### config.mk
export PLATFORM = asap7
export DESIGN_NAME = trap_ctrl
export DESIGN_NICKNAME = d
export VERILOG_FILES = /design/src/rtl/trap_ctrl_pkg.sv /design/src/rtl/trap_irq_arb.sv /design/src/rtl/trap_ctrl.sv
export SDC_FILE = /design/constraint.sdc
export NUM_CORES = 1
export LEC_CHECK = 0
export BUFFER_PORTS_ARGS = -buffer_cell BUFx4_ASAP7_75t_R
export CORE_UTILIZATION = 30
export CORNER = TC
export CTS_CLUSTER_DIAMETER = 8
export CTS_CLUSTER_SIZE = 28
export DETAILED_ROUTE_END_ITERATION = 10
export PLACE_DENSITY_LB_ADDON = 0.05
export REMOVE_ABC_BUFFERS = 1
export SLEW_MARGIN = 20
export SYNTH_ARGS = -nofsm -noshare
export SYNTH_HDL_FRONTEND = slang
export SYNTH_SLANG_ARGS = --single-unit
export TNS_END_PERCENT = 50
### constraint.sdc
# times in ps, capacitances in fF
create_clock -name clk -period 470 [get_ports clk]
set_input_delay 23.5 -clock clk [delete_from_list [all_inputs] [get_ports clk]]
set_output_delay 23.5 -clock clk [all_outputs]
set_load 1 [all_outputs]
### src/rtl/trap_ctrl_pkg.sv
// Shared constants and state encoding for the trap sequencer.
// CSR addresses, mstatus bit positions, cause codes, FSM states.
package trap_ctrl_pkg;

    localparam logic [11:0] CSR_MSTATUS = 12'h300;
    localparam logic [11:0] CSR_MEPC    = 12'h341;
    localparam logic [11:0] CSR_MCAUSE  = 12'h342;
    localparam logic [11:0] CSR_MTVAL   = 12'h343;

    localparam int MSTATUS_MIE    = 3;
    localparam int MSTATUS_MPIE   = 7;
    localparam int MSTATUS_MPP_LO = 11;
    localparam int MSTATUS_MPP_HI = 12;

    localparam logic [3:0] EXC_ILLEGAL  = 4'd2;
    localparam logic [3:0] EXC_EBREAK   = 4'd3;
    localparam logic [3:0] EXC_LD_MISAL = 4'd4;
    localparam logic [3:0] EXC_ST_MISAL = 4'd6;
    localparam logic [3:0] EXC_ECALL_M  = 4'd11;

    localparam logic [3:0] IRQ_MSI = 4'd3;
    localparam logic [3:0] IRQ_MTI = 4'd7;
    localparam logic [3:0] IRQ_MEI = 4'd11;

    typedef enum logic [2:0] {
        S_IDLE,
        S_W_MEPC,
        S_W_MCAUSE,
        S_W_MTVAL,
        S_W_MSTAT,
        S_M_MSTAT,
        S_REDIR
    } trap_state_e;

endpackage

### src/rtl/trap_irq_arb.sv
// Interrupt masking and fixed-priority encode (MEI > MSI > MTI).
// Ports: mstatus_mie, mie_* enables, irq_* lines -> irq_pending, irq_code.
module trap_irq_arb
    import trap_ctrl_pkg::*;
(
    input  logic       mstatus_mie,
    input  logic       mie_ext,
    input  logic       mie_sw,
    input  logic       mie_timer,
    input  logic       irq_ext,
    input  logic       irq_sw,
    input  logic       irq_timer,
    output logic       irq_pending,
    output logic [3:0] irq_code
);

    logic ext_p;
    logic sw_p;
    logic tm_p;

    assign ext_p = irq_ext & mie_ext;
    assign sw_p  = irq_sw & mie_sw;
    assign tm_p  = irq_timer & mie_timer;

    assign irq_pending = mstatus_mie & (ext_p | sw_p | tm_p);

    always_comb begin
        irq_code = '0;
        if (ext_p)
            irq_code = IRQ_MEI;
        else if (sw_p)
            irq_code = IRQ_MSI;
        else if (tm_p)
            irq_code = IRQ_MTI;
    end

endmodule

### src/rtl/trap_ctrl.sv
// Trap sequencer: writes mepc/mcause/mtval/mstatus, then redirects fetch.
// Ports: exception/mret/irq requests in, CSR write port out, stall/flush/redirect out.
module trap_ctrl
    import trap_ctrl_pkg::*;
#(
    parameter int XLEN   = 32,
    parameter int VEC_EN = 1
) (
    input  logic            clk,
    input  logic            rst,
    input  logic            exc_valid,
    input  logic [3:0]      exc_cause,
    input  logic [XLEN-1:0] exc_pc,
    input  logic [XLEN-1:0] exc_tval,
    input  logic            mret_valid,
    input  logic [XLEN-1:0] int_pc,
    input  logic            irq_ext,
    input  logic            irq_sw,
    input  logic            irq_timer,
    input  logic [XLEN-1:0] csr_mstatus,
    input  logic [XLEN-1:0] csr_mie,
    input  logic [XLEN-1:0] csr_mtvec,
    input  logic [XLEN-1:0] csr_mepc,
    output logic            csr_we,
    output logic [11:0]     csr_waddr,
    output logic [XLEN-1:0] csr_wdata,
    input  logic            csr_wack,
    output logic            trap_busy,
    output logic            flush,
    output logic            redirect_valid,
    output logic [XLEN-1:0] redirect_pc
);

    trap_state_e state_q, state_n;

    logic [XLEN-1:0] epc_q, cause_q, tval_q;
    logic [3:0]      code_q;
    logic            is_int_q, is_mret_q;

    logic            we_n;
    logic [11:0]     waddr_n;
    logic [XLEN-1:0] wdata_n;

    logic            irq_pending;
    logic [3:0]      irq_code;
    logic            idle, accept;
    logic            take_exc, take_mret, take_irq;
    logic [XLEN-1:0] cap_epc, cap_cause, cap_tval;
    logic [XLEN-1:0] base, tgt;
    logic            vec;
    logic            unused_ok;

    function automatic logic [XLEN-1:0] trap_mstat(input logic [XLEN-1:0] s);
        logic [XLEN-1:0] m;
        m = s;
        m[MSTATUS_MPIE] = s[MSTATUS_MIE];
        m[MSTATUS_MIE]  = 1'b0;
        m[MSTATUS_MPP_HI:MSTATUS_MPP_LO] = 2'b11;
        return m;
    endfunction

    function automatic logic [XLEN-1:0] mret_mstat(input logic [XLEN-1:0] s);
        logic [XLEN-1:0] m;
        m = s;
        m[MSTATUS_MIE]  = s[MSTATUS_MPIE];
        m[MSTATUS_MPIE] = 1'b1;
        m[MSTATUS_MPP_HI:MSTATUS_MPP_LO] = 2'b11;
        return m;
    endfunction

    trap_irq_arb u_arb (
        .mstatus_mie (csr_mstatus[MSTATUS_MIE]),
        .mie_ext     (csr_mie[11]),
        .mie_sw      (csr_mie[3]),
        .mie_timer   (csr_mie[7]),
        .irq_ext     (irq_ext),
        .irq_sw      (irq_sw),
        .irq_timer   (irq_timer),
        .irq_pending (irq_pending),
        .irq_code    (irq_code)
    );

    assign idle      = (state_q == S_IDLE);
    assign take_exc  = idle & exc_valid;
    assign take_mret = idle & ~exc_valid & mret_valid;
    assign take_irq  = idle & ~exc_valid & ~mret_valid & irq_pending;
    assign accept    = take_exc | take_mret | take_irq;

    assign cap_epc   = take_exc ? exc_pc : int_pc;
    assign cap_cause = take_exc ? {1'b0, {(XLEN-5){1'b0}}, exc_cause}
                                : {1'b1, {(XLEN-5){1'b0}}, irq_code};
    assign cap_tval  = take_exc ? exc_tval : '0;

    assign trap_busy = accept | ~idle;

    always_ff @(posedge clk or posedge rst) begin
        if (rst) begin
            state_q <= S_IDLE;
        end else begin
            state_q <= state_n;
        end
    end

    always_comb begin
        state_n = state_q;
        unique case (state_q)
            S_IDLE: begin
                if (take_exc | take_irq)
                    state_n = S_W_MEPC;
                else if (take_mret)
                    state_n = S_M_MSTAT;
            end
            S_W_MEPC:   if (csr_wack) state_n = S_W_MCAUSE;
            S_W_MCAUSE: if (csr_wack) state_n = S_W_MTVAL;
            S_W_MTVAL:  if (csr_wack) state_n = S_W_MSTAT;
            S_W_MSTAT:  if (csr_wack) state_n = S_REDIR;
            S_M_MSTAT:  if (csr_wack) state_n = S_REDIR;
            S_REDIR:    state_n = S_IDLE;
            default:    state_n = S_IDLE;
        endcase
    end

    // Write port is loaded only on state entry so it stays put while
    // the csr block stalls the ack.
    always_comb begin
        we_n    = 1'b0;
        waddr_n = csr_waddr;
        wdata_n = csr_wdata;
        unique case (state_n)
            S_W_MEPC, S_W_MCAUSE, S_W_MTVAL,
            S_W_MSTAT, S_M_MSTAT: we_n = 1'b1;
            default:              we_n = 1'b0;
        endcase
        if (state_n != state_q) begin
            unique case (state_n)
                S_W_MEPC: begin
                    waddr_n = CSR_MEPC;
                    wdata_n = cap_epc;
                end
                S_W_MCAUSE: begin
                    waddr_n = CSR_MCAUSE;
                    wdata_n = cause_q;
                end
                S_W_MTVAL: begin
                    waddr_n = CSR_MTVAL;
                    wdata_n = tval_q;
                end
                S_W_MSTAT: begin
                    waddr_n = CSR_MSTATUS;
                    wdata_n = trap_mstat(csr_mstatus);
                end
                S_M_MSTAT: begin
                    waddr_n = CSR_MSTATUS;
                    wdata_n = mret_mstat(csr_mstatus);
                end
                default: begin
                    waddr_n = '0;
                    wdata_n = '0;
                end
            endcase
        end
    end

    always_ff @(posedge clk or posedge rst) begin
        if (rst) begin
            csr_we         <= 1'b0;
            csr_waddr      <= '0;
            csr_wdata      <= '0;
            flush          <= 1'b0;
            redirect_valid <= 1'b0;
            epc_q          <= '0;
            cause_q        <= '0;
            tval_q         <= '0;
            code_q         <= '0;
            is_int_q       <= 1'b0;
            is_mret_q      <= 1'b0;
        end else begin
            csr_we         <= we_n;
            csr_waddr      <= waddr_n;
            csr_wdata      <= wdata_n;
            flush          <= accept;
            redirect_valid <= (state_n == S_REDIR);
            if (take_exc | take_irq) begin
                epc_q   <= cap_epc;
                cause_q <= cap_cause;
                tval_q  <= cap_tval;
                code_q  <= take_exc ? exc_cause : irq_code;
            end
            if (accept) begin
                is_int_q  <= take_irq;
                is_mret_q <= take_mret;
            end
        end
    end

    assign base = {csr_mtvec[XLEN-1:2], 2'b00};
    assign vec  = (VEC_EN != 0) && is_int_q && (csr_mtvec[1:0] == 2'b01);
    assign tgt  = vec ? base + XLEN'({code_q, 2'b00}) : base;

    // mret target reads mepc live in the redirect cycle.
    assign redirect_pc = !redirect_valid ? '0
                       : is_mret_q ? {csr_mepc[XLEN-1:1], 1'b0}
                       : tgt;

    assign unused_ok = ^{csr_mie[XLEN-1:12], csr_mie[10:8],
                         csr_mie[6:4], csr_mie[2:0],
                         csr_mepc[0], epc_q};

endmodule

==> flow_summary.toml, run 1 <==
[power_and_ir_drop]
power_density_mw_per_mm2 = 11600
p_sw_share_pct = 38.5
p_leak_nw = 99.7
seqPwrFrac_pct = 28.3
p_clk_share_pct = 8.1
max-vdd-ir-drop_mv = 3.58
p_switching_mw = 0.556
internal_power_mw = 0.887
pwr-share-comb_pct = 63.6

[setup_path]
worstSetupEndpointType = "primary output"
ff2ff_setup_slack_ps = 70
critPathLaunchType = "flop"
r2r_end = "csr_wdata[17]"
crit_start = "code_q[0]"
crit_type = "reg2out"
r2r_cells = 7
cp_max_fo = 10
required_ps = 447
critPathArrivalTime_ps = 422
worstSetupEndpoint = "redirect_pc[28]"
worstReg2RegStart = "state_q[2]"

[logic_synthesis]
syn_inst = 658
yosysUniqueCellTypes = 42
synth_warnings = 1
syn_avg_cell_area_um2 = 0.131
ys_seq_elements = 81
synth_flop_cell = "DFFASRHQNx1"
synth-seq-area-share_pct = 35.6
ys_async_sr_fraction_pct = 100
syn_area_um2 = 86.3

[placed_design]
globalplace.congestion = 0.553
port_buffers = 275
hpwlAfterDp_um = 2050

[timing]
rsz0062_at_grt = "no"
final.min_clock_period_ps = 446
slew_headroom_pct = 29.1
setup_viol = 0
final-max-slew-violation-count = 0
min_period_over_period_pct = 94.8
fin_skew_ps = 3.56
tns_ps = 0
finalHoldViolCount = 0
fmaxAchievable_mhz = 2240
worst_pin_slew_ps = 227

[global_route]
grt-ovfl-total = 0
grt_usage_pct = 9.13
grt_pass1_vias = 7570
grt_pass1_wl_um = 4130
grt_start_max_net_pins = 46

[cells_and_area]
drive_gt1_share_pct = 51.6
fillers = 1515
nets = 1297
areaGrowthSynthToFinish_pct = 44.5
fin_util_pct = 44.1
diodes = 0

[clock_network]
htreeDepth = 3
clkSlewWorstSetupHoldPaths_ps = 23
clkSinkCount = 81
cts_made_buffers = 9
cts_buffer_depth = 2
cts-root-buf = "BUFx4"
ctsResizeCount = 0
cts_tree = "built"
insertion_delay_ps = 65

[run]
cap_violations = 0

[die]
die_height_um = 19.0
start_util_pct = 30.5
core_um2 = 283
io_pins = 316
die_width_um = 19.0
rows = 62
dieArea_um2 = 360

[route]
initialDrtViolationCount = 272
viasPerCell = 6.78
antenna_left = 0
first_pass_iters = 4
drt_wl_total_um = 2730
wl_per_cell_um = 2.30
num_vias = 8052
drc = 0

[run_status]
outcome = "finished, final reports clean"

[worst_hold_path]
hp-class = "in2reg"
worst max-delay path, cell delays in order, from the launching register on:
cell and delay, ps:
DFFASRHQNx1 63, INVx1 24, AND2x2 27, FAx1 24, INVx1 18, MAJx2 28, OA211x2 43, AND5x1 50
AND3x1 28, OA31x2 27, BUFx4 24
layout by cell type, fill, tap and decap left out, drive strengths merged:
cell type	netlist	layout
AO221	6	6
AO21	48	48
OA31	7	7
OAI22	1	1
OR3	11	11
XNOR2	5	5
NOR2	8	8
AO222	26	26
AND5	12	12
TIEHI	1	81
AO22	18	18
XOR2	14	14
OAI21	2	2
AOI21	4	4
MAJ	1	1
AO32	41	41
AND4	20	20
OR2	2	2
OR4	2	2
INV	103	106
AO211	1	1
FA	1	1
TIELO	1	8
OA211	10	11
AOI211	1	1
DFFASRHQN	81	81
AND3	24	24
OA21	45	45
AND2	50	50
NAND2	51	51
BUF	58	372
NOR3	3	3
stage by stage:
step	hold slack [ps]	total power, mW	instances	setup WS, ps	instance area (um2)
finish	4.95	1.44	1187	24.3	125
floorplan	26.5	1.06	687	-106	84.9
global placement	58.5	1.33	1101	59.6	118
detailed placement	58.8	1.33	1101	59.6	118
global route	0.281	1.51	1187	3.43	125
CTS	0.0697	1.45	1162	4.33	123
state kept, by name, indices dropped and copies added, names as in the netlist:
register        count
csr_waddr           4
redirect_valid      1
tval_q             32
csr_we              1
flush               1
code_q              3
is_int_q            1
csr_wdata          32
state_q             3
is_mret_q           1
cause_q             2
per-layer routing:
metal	up-vias	GRT usage, %	wire length, um
M1	3067	-	-
M2	4342	20.4	1100
M3	507	17.1	1220
M4	136	4.02	269
M5	0	3.42	134
M6	0	0	0
M7	-	0	0
how the worst min path moves through the flow:
stage            startpoint             end  slack, ps  cells after the start
2_1_floorplan      csr_wack  redirect_valid         27                      1
3_3_place_gp   csr_waddr[8]    csr_waddr[8]         58                      1
3_5_place_dp   csr_waddr[8]    csr_waddr[8]         59                      1
4_1_cts        exc_tval[17]      tval_q[17]       0.07                      3
5_1_grt        exc_cause[3]      cause_q[3]        0.3                      3
6_report       exc_cause[3]      cause_q[3]          5                      3
kinds of logic after synthesis:
kind of cell	synth area share, %
compound gates	29.4
simple gates	19.8
buf+inv	11.3
flops	35.6
xor+xnor	3.53
fa+ha+maj	0.389
other cells	0.101
power by group through the flow:
stage	logic [mW]	clock network [mW]	registers, mW
floorplan	0.647	0	0.414
global placement	0.912	0	0.416
detailed placement	0.912	0	0.416
CTS	0.922	0.119	0.410
global route	0.971	0.127	0.415
finish	0.919	0.117	0.408
layout make-up:
class | count | area (um2) | share of cell area, %
inverters | 103 | 4.56 | 3.66
clock buffers | 11 | 1.17 | 0.935
well taps | 124 | 3.62 | 2.90
flip-flops and latches | 81 | 30.7 | 24.6
repair buffers | 361 | 34.7 | 27.8
multi-input cells | 415 | 45.9 | 36.8
clock inverters | 3 | 0.219 | 0.175
tie cells | 89 | 3.89 | 3.12
synthesized netlist by cell type, types with 4 or more instances:
cell | instances | share of area [%]
AOI21x1 | 4 | 0.54
AND4x1 | 19 | 2.2
BUFx2 | 44 | 3.7
AO221x1 | 6 | 1.0
OR3x1 | 11 | 1.1
OA31x2 | 7 | 1.8
AND5x1 | 12 | 1.6
XNOR2x2 | 5 | 0.93
AO22x1 | 16 | 2.4
OA21x2 | 45 | 5.3
DFFASRHQNx1 | 81 | 36
BUFx6f | 9 | 1.5
INVx1 | 100 | 5.1
AO21x1 | 48 | 4.9
AND2x2 | 49 | 5.0
XOR2x2 | 14 | 2.6
NOR2x1 | 7 | 0.71
OA211x2 | 10 | 1.4
NAND2x1 | 51 | 5.2
AO32x1 | 41 | 5.5
AND3x1 | 22 | 2.2
AO222x2 | 26 | 5.3
timing repair:
item / 4_1_cts / 5_1_grt
hold buffers: 46 / 24
pin swaps: 1 / 0
endpoints found under the setup margin: 16 / 19
setup buffers: 0 / 1
gates cloned: 1 / 0
endpoints found under the hold margin: 37 / 24
Note: power is estimated with default switching activity, not from simulation.
==> inputs of run 2 (changes only) <==
--- a/config.mk
+++ b/config.mk
@@ -12,7 +12,6 @@
 export CTS_CLUSTER_SIZE = 28
 export DETAILED_ROUTE_END_ITERATION = 10
 export PLACE_DENSITY_LB_ADDON = 0.05
-export REMOVE_ABC_BUFFERS = 1
 export SLEW_MARGIN = 20
 export SYNTH_ARGS = -nofsm -noshare
 export SYNTH_HDL_FRONTEND = slang
==> flow_summary.toml, run 2 (synthesis results as in run 1) <==
[placed_design]
hpwlAfterDp_um = 2120
port_buffers = 275
dp.cells = 1097
globalplace.congestion = 0.563

[timing]
finalHoldViolCount = 0
min_period_over_period_pct = 95.1
setup_viol = 0
final-max-slew-violation-count = 0
tns_ps = 0
rsz0062_at_grt = "no"
slew_headroom_pct = 41.8
fin_skew_ps = 4.64
fmaxAchievable_mhz = 2240
final.min_clock_period_ps = 447
worst_pin_slew_ps = 186

[cells_and_area]
final_common_cell = "BUFx4"
top_regs = "csr_wdata: 32 flops, tval_q: 32 flops, csr_waddr: 4 flops"
areaGrowthSynthToFinish_pct = 44.0
final_cell_mix = "BUFx4, INVx1, DFFASRHQNx1, TIEHIx1, BUFx2"
finalNonFillerCells = 1180
fillers = 1567
nets = 1288
diodes = 0
drive_gt1_share_pct = 51.2

[die]
core_um2 = 283
rows = 62
io_pins = 316
dieArea_um2 = 360
die_width_um = 19.0
die_height_um = 19.0
start_util_pct = 30.5

[clock_network]
cts-root-buf = "BUFx4"
cts_made_buffers = 9
cts_tree = "built"
cts_buffer_depth = 2
insertion_delay_ps = 65
clkSlewWorstSetupHoldPaths_ps = 26
clkSinkCount = 81
htreeDepth = 3

[route]
wl_m2_um = 1120
num_vias = 8043
antenna_left = 0
drc = 0
viasPerCell = 6.82
m3_wirelength_um = 1180
wl_per_cell_um = 2.36
drt_wl_total_um = 2790
initialDrtViolationCount = 172
first_pass_iters = 4
wl_m4_um = 278

[setup_path]
critPathLaunchType = "flop"
worstSetupEndpointType = "primary output"
required_ps = 447
critPathArrivalTime_ps = 424
cp_max_fo = 10
crit_type = "reg2out"

[global_route]
grt-ovfl-total = 0
grt_pass1_wl_um = 4170
grt_usage_pct = 9.23
grt_pass1_vias = 7523
grt_start_max_net_pins = 56

[power_and_ir_drop]
power_density_mw_per_mm2 = 11700
p_leak_nw = 99.1
finalPower_mw = 1.45
max-vdd-ir-drop_mv = 3.72

[worst_hold_path]
hp-class = "in2reg"

[run_status]
outcome = "finished, final reports clean"

[run]
cap_violations = 0
==> run 2: cell types whose count changed in the layout (fill, tap and decap cells not counted), sizes merged <==
cell	before	now
BUF	372	365
==> run 2: worst paths after layout <==
path	start	endpoint	slack, ps	depth (start not counted)
worst min register to register	csr_waddr[8]	csr_waddr[8]	57	1
min in group asynchronous	rst	csr_wdata[30]	9	3
worst max-delay path	code_q[0]	redirect_pc[18]	23	10
max in group asynchronous	rst	csr_wdata[11]	329	4
worst max register to register	state_q[0]	csr_wdata[12]	71	7
worst min-delay path	exc_tval[30]	tval_q[30]	4	3
==> run 2: cell type report <==
| class | count | area, um2 | share of cell area, % |
|---|---|---|---|
| Multi-Input combinational cell | 415 | 45.9 | 36.9 |
| Timing Repair Buffer | 352 | 34.0 | 27.3 |
| Sequential cell | 81 | 30.7 | 24.7 |
| Inverter | 103 | 4.58 | 3.68 |
| Tie cell | 89 | 3.89 | 3.13 |
| Tap cell | 124 | 3.62 | 2.91 |
| Clock buffer | 13 | 1.31 | 1.06 |
| Clock inverter | 3 | 0.306 | 0.246 |
==> run 2: per-layer routing <==
layer	GRT usage, %	part of all wire [%]
M7	0	0
M6	0	0
M4	4.29	10
M3	16.2	42
M2	20.8	40
M5	4.42	7.7
==> run 2: where the power goes <==
part / internal, mW / switching [mW] / total (mW)
combinational: 0.488 / 0.418 / 0.906
clock: 0.0517 / 0.0750 / 0.127
sequential: 0.350 / 0.0664 / 0.416
total: 0.890 / 0.559 / 1.45
==> run 2: repair_timing <==
action | in CTS | in global routing
setup buffers | 0 | 1
gates cloned | 1 | 0
pin swaps | 1 | 0
endpoints found under the hold margin | 47 | 23
resized for setup | 0 | 0
hold buffers | 42 | 23
endpoints found under the setup margin | 16 | 13
==> run 2: worst max-delay path: stages (launching register included) <==
cell and delay, ps:
DFFASRHQNx1 64, INVx1 24, AND2x2 27, FAx1 24, INVx1 18, MAJx2 27
OA211x2 42, AND4x1 47, XOR2x2 31, AO22x2 25, BUFx4 26
==> run 2: per-stage QoR <==
| step | setup slack [ps] | utilization, % | hold slack (ps) | cell area (um2) |
|---|---|---|---|---|
| floorplan | 113 | - | 34.2 | 90.1 |
| global placement | 57.5 | 41.6 | 58.6 | 118 |
| detailed placement | 57.3 | 41.6 | 58.8 | 118 |
| CTS | 1.72 | 43.3 | 0.0838 | 123 |
| global route | 1.77 | 43.9 | 0.116 | 124 |
| finish | 22.9 | 43.9 | 4.18 | 124 |
==> inputs of run 3 (changes only) <==
--- a/config.mk
+++ b/config.mk
@@ -12,6 +12,7 @@
 export CTS_CLUSTER_SIZE = 28
 export DETAILED_ROUTE_END_ITERATION = 10
 export PLACE_DENSITY_LB_ADDON = 0.05
+export RECOVER_POWER = 100
 export SLEW_MARGIN = 20
 export SYNTH_ARGS = -nofsm -noshare
 export SYNTH_HDL_FRONTEND = slang
==> flow_summary.toml, run 3 (synthesis results as in run 1) <==
[timing]
min_period_over_period_pct = 95.5
fin_skew_ps = 4.94
setup_viol = 0
final-max-slew-violation-count = 56
fmaxAchievable_mhz = 2230
whs_ps = 3.90
worst_pin_slew_ps = 500
rsz0062_at_grt = "no"
slew_headroom_pct = -56.2
final.min_clock_period_ps = 449
tns_ps = 0
finalHoldViolCount = 0

[setup_path]
cp_common_cell = "INVx1"
crit_type = "reg2out"
crit_start = "code_q[0]"
r2r_end = "csr_wdata[14]"
worstSetupEndpoint = "redirect_pc[28]"
worstReg2RegStart = "state_q[0]"
cp_max_fo = 10
path_cells = "INVx1, AND2x2, FAx1, INVx1, MAJx2, OA211x2, AND5x1, AND3x1, OA31x2, BUFx4"
critPathLaunchType = "flop"
slowest_stage = "DFFASRHQNx1"
cp.depth = 10
critPathBufInv = 3
max_stage_delay_ps = 64
ff2ff_setup_slack_ps = 34
r2r_cells = 7
required_ps = 447
worstSetupEndpointType = "primary output"
critPathArrivalTime_ps = 425
critPathTopFamily = "simple AND/OR/NAND/NOR gates"

[power_and_ir_drop]
p_leak_nw = 98.5
max-vdd-ir-drop_mv = 3.60
power_density_mw_per_mm2 = 11600
finalPower_mw = 1.44

[global_route]
grt_start_max_net_pins = 56
grt_usage_pct = 9.23
grt-ovfl-total = 0
grt_pass1_wl_um = 4170
grt_pass1_vias = 7523

[placed_design]
port_buffers = 275
hpwlAfterDp_um = 2120
globalplace.congestion = 0.563

[cells_and_area]
top_regs = "csr_wdata: 32 flops, tval_q: 32 flops, csr_waddr: 4 flops"
drive_gt1_share_pct = 50.8
final_common_cell = "BUFx4"
nets = 1288
diodes = 0
final_cell_mix = "BUFx4, INVx1, DFFASRHQNx1, TIEHIx1, BUFx2"
fillers = 1570
areaGrowthSynthToFinish_pct = 43.7

[die]
dieArea_um2 = 360
start_util_pct = 30.5
die_height_um = 19.0
die_width_um = 19.0
rows = 62
core_um2 = 283
io_pins = 316

[clock_network]
clkSlewWorstSetupHoldPaths_ps = 26
clkSinkCount = 81
cts_tree = "built"
cts_buffer_depth = 2
cts-root-buf = "BUFx4"
htreeDepth = 3
cts_made_buffers = 9
insertion_delay_ps = 65
ctsResizeCount = 0

[route]
antenna_left = 0
highest_layer = "M5"
wl_m2_um = 1120
m3_wirelength_um = 1180
first_pass_iters = 4
wl_per_cell_um = 2.36
num_vias = 8049
wl_m4_um = 278
drt_wl_total_um = 2790
initialDrtViolationCount = 170
drc = 0
viasPerCell = 6.82

[run_status]
violations = "capacitance limit, slew limit"
outcome = "complete, but fails checks"

[run]
cap_violations = 1

[worst_hold_path]
hp-class = "in2reg"
## run 3: worst min-delay path by stage
stage	cells after the start	slack [ps]	start	end
after global routing	3	0.1	exc_cause[0]	code_q[0]
after global placement	2	59	exc_cause[0]	code_q[0]
after detailed placement	2	59	exc_cause[0]	code_q[0]
after CTS	3	0.08	exc_tval[12]	tval_q[12]
after floorplan	1	34	exc_cause[0]	code_q[0]
final	3	4	exc_tval[30]	tval_q[30]
## run 3: timing repair
| action | in CTS | in global routing |
|---|---|---|
| pin swaps | 1 | 0 |
| cloned | 1 | 0 |
| endpoints found under the hold margin | 47 | 23 |
| hold buffers | 42 | 23 |
| setup buffers | 0 | 1 |
| setup endpoints to repair | 16 | 13 |
## run 3: power breakdown
part	internal (mW)	switching, mW	total (mW)
clock network	0.0517	0.0750	0.127
logic	0.483	0.417	0.900
registers	0.350	0.0663	0.417
total	0.885	0.558	1.44
## run 3: metal layers
layer	up-vias	global-route usage, %
M1	3051	-
M2	4302	20.8
M3	519	16.2
M4	177	4.29
M5	0	4.42
M6	0	0
M7	-	0
## run 3: area by class of cell
cell class	instances	area, um2	area share (%)
Multi-Input combinational cell	415	45.8	37.0
Tie cell	89	3.89	3.14
Tap cell	124	3.62	2.92
Sequential cell	81	30.7	24.8
Clock buffer	13	1.31	1.06
Clock inverter	3	0.306	0.247
Inverter	103	4.53	3.66
Timing Repair Buffer	352	33.8	27.3
## run 3: tightest hold or removal path, cell delays in order
cell	delay, ps
BUFx2	16
BUFx4	24
AO32x1	23
## run 3: metrics by stage
| step | worst slack (ps) | utilization [%] | instances | instance area (um2) |
|---|---|---|---|---|
| 2_1_floorplan | 113 | - | 745 | 90.1 |
| 3_3_place_gp | 57.5 | 41.6 | 1097 | 118 |
| 3_5_place_dp | 57.3 | 41.6 | 1097 | 118 |
| 4_1_cts | 1.72 | 43.3 | 1156 | 123 |
| 5_1_grt | 1.77 | 43.8 | 1180 | 124 |
| 6_report | 21.2 | 43.8 | 1180 | 124 |
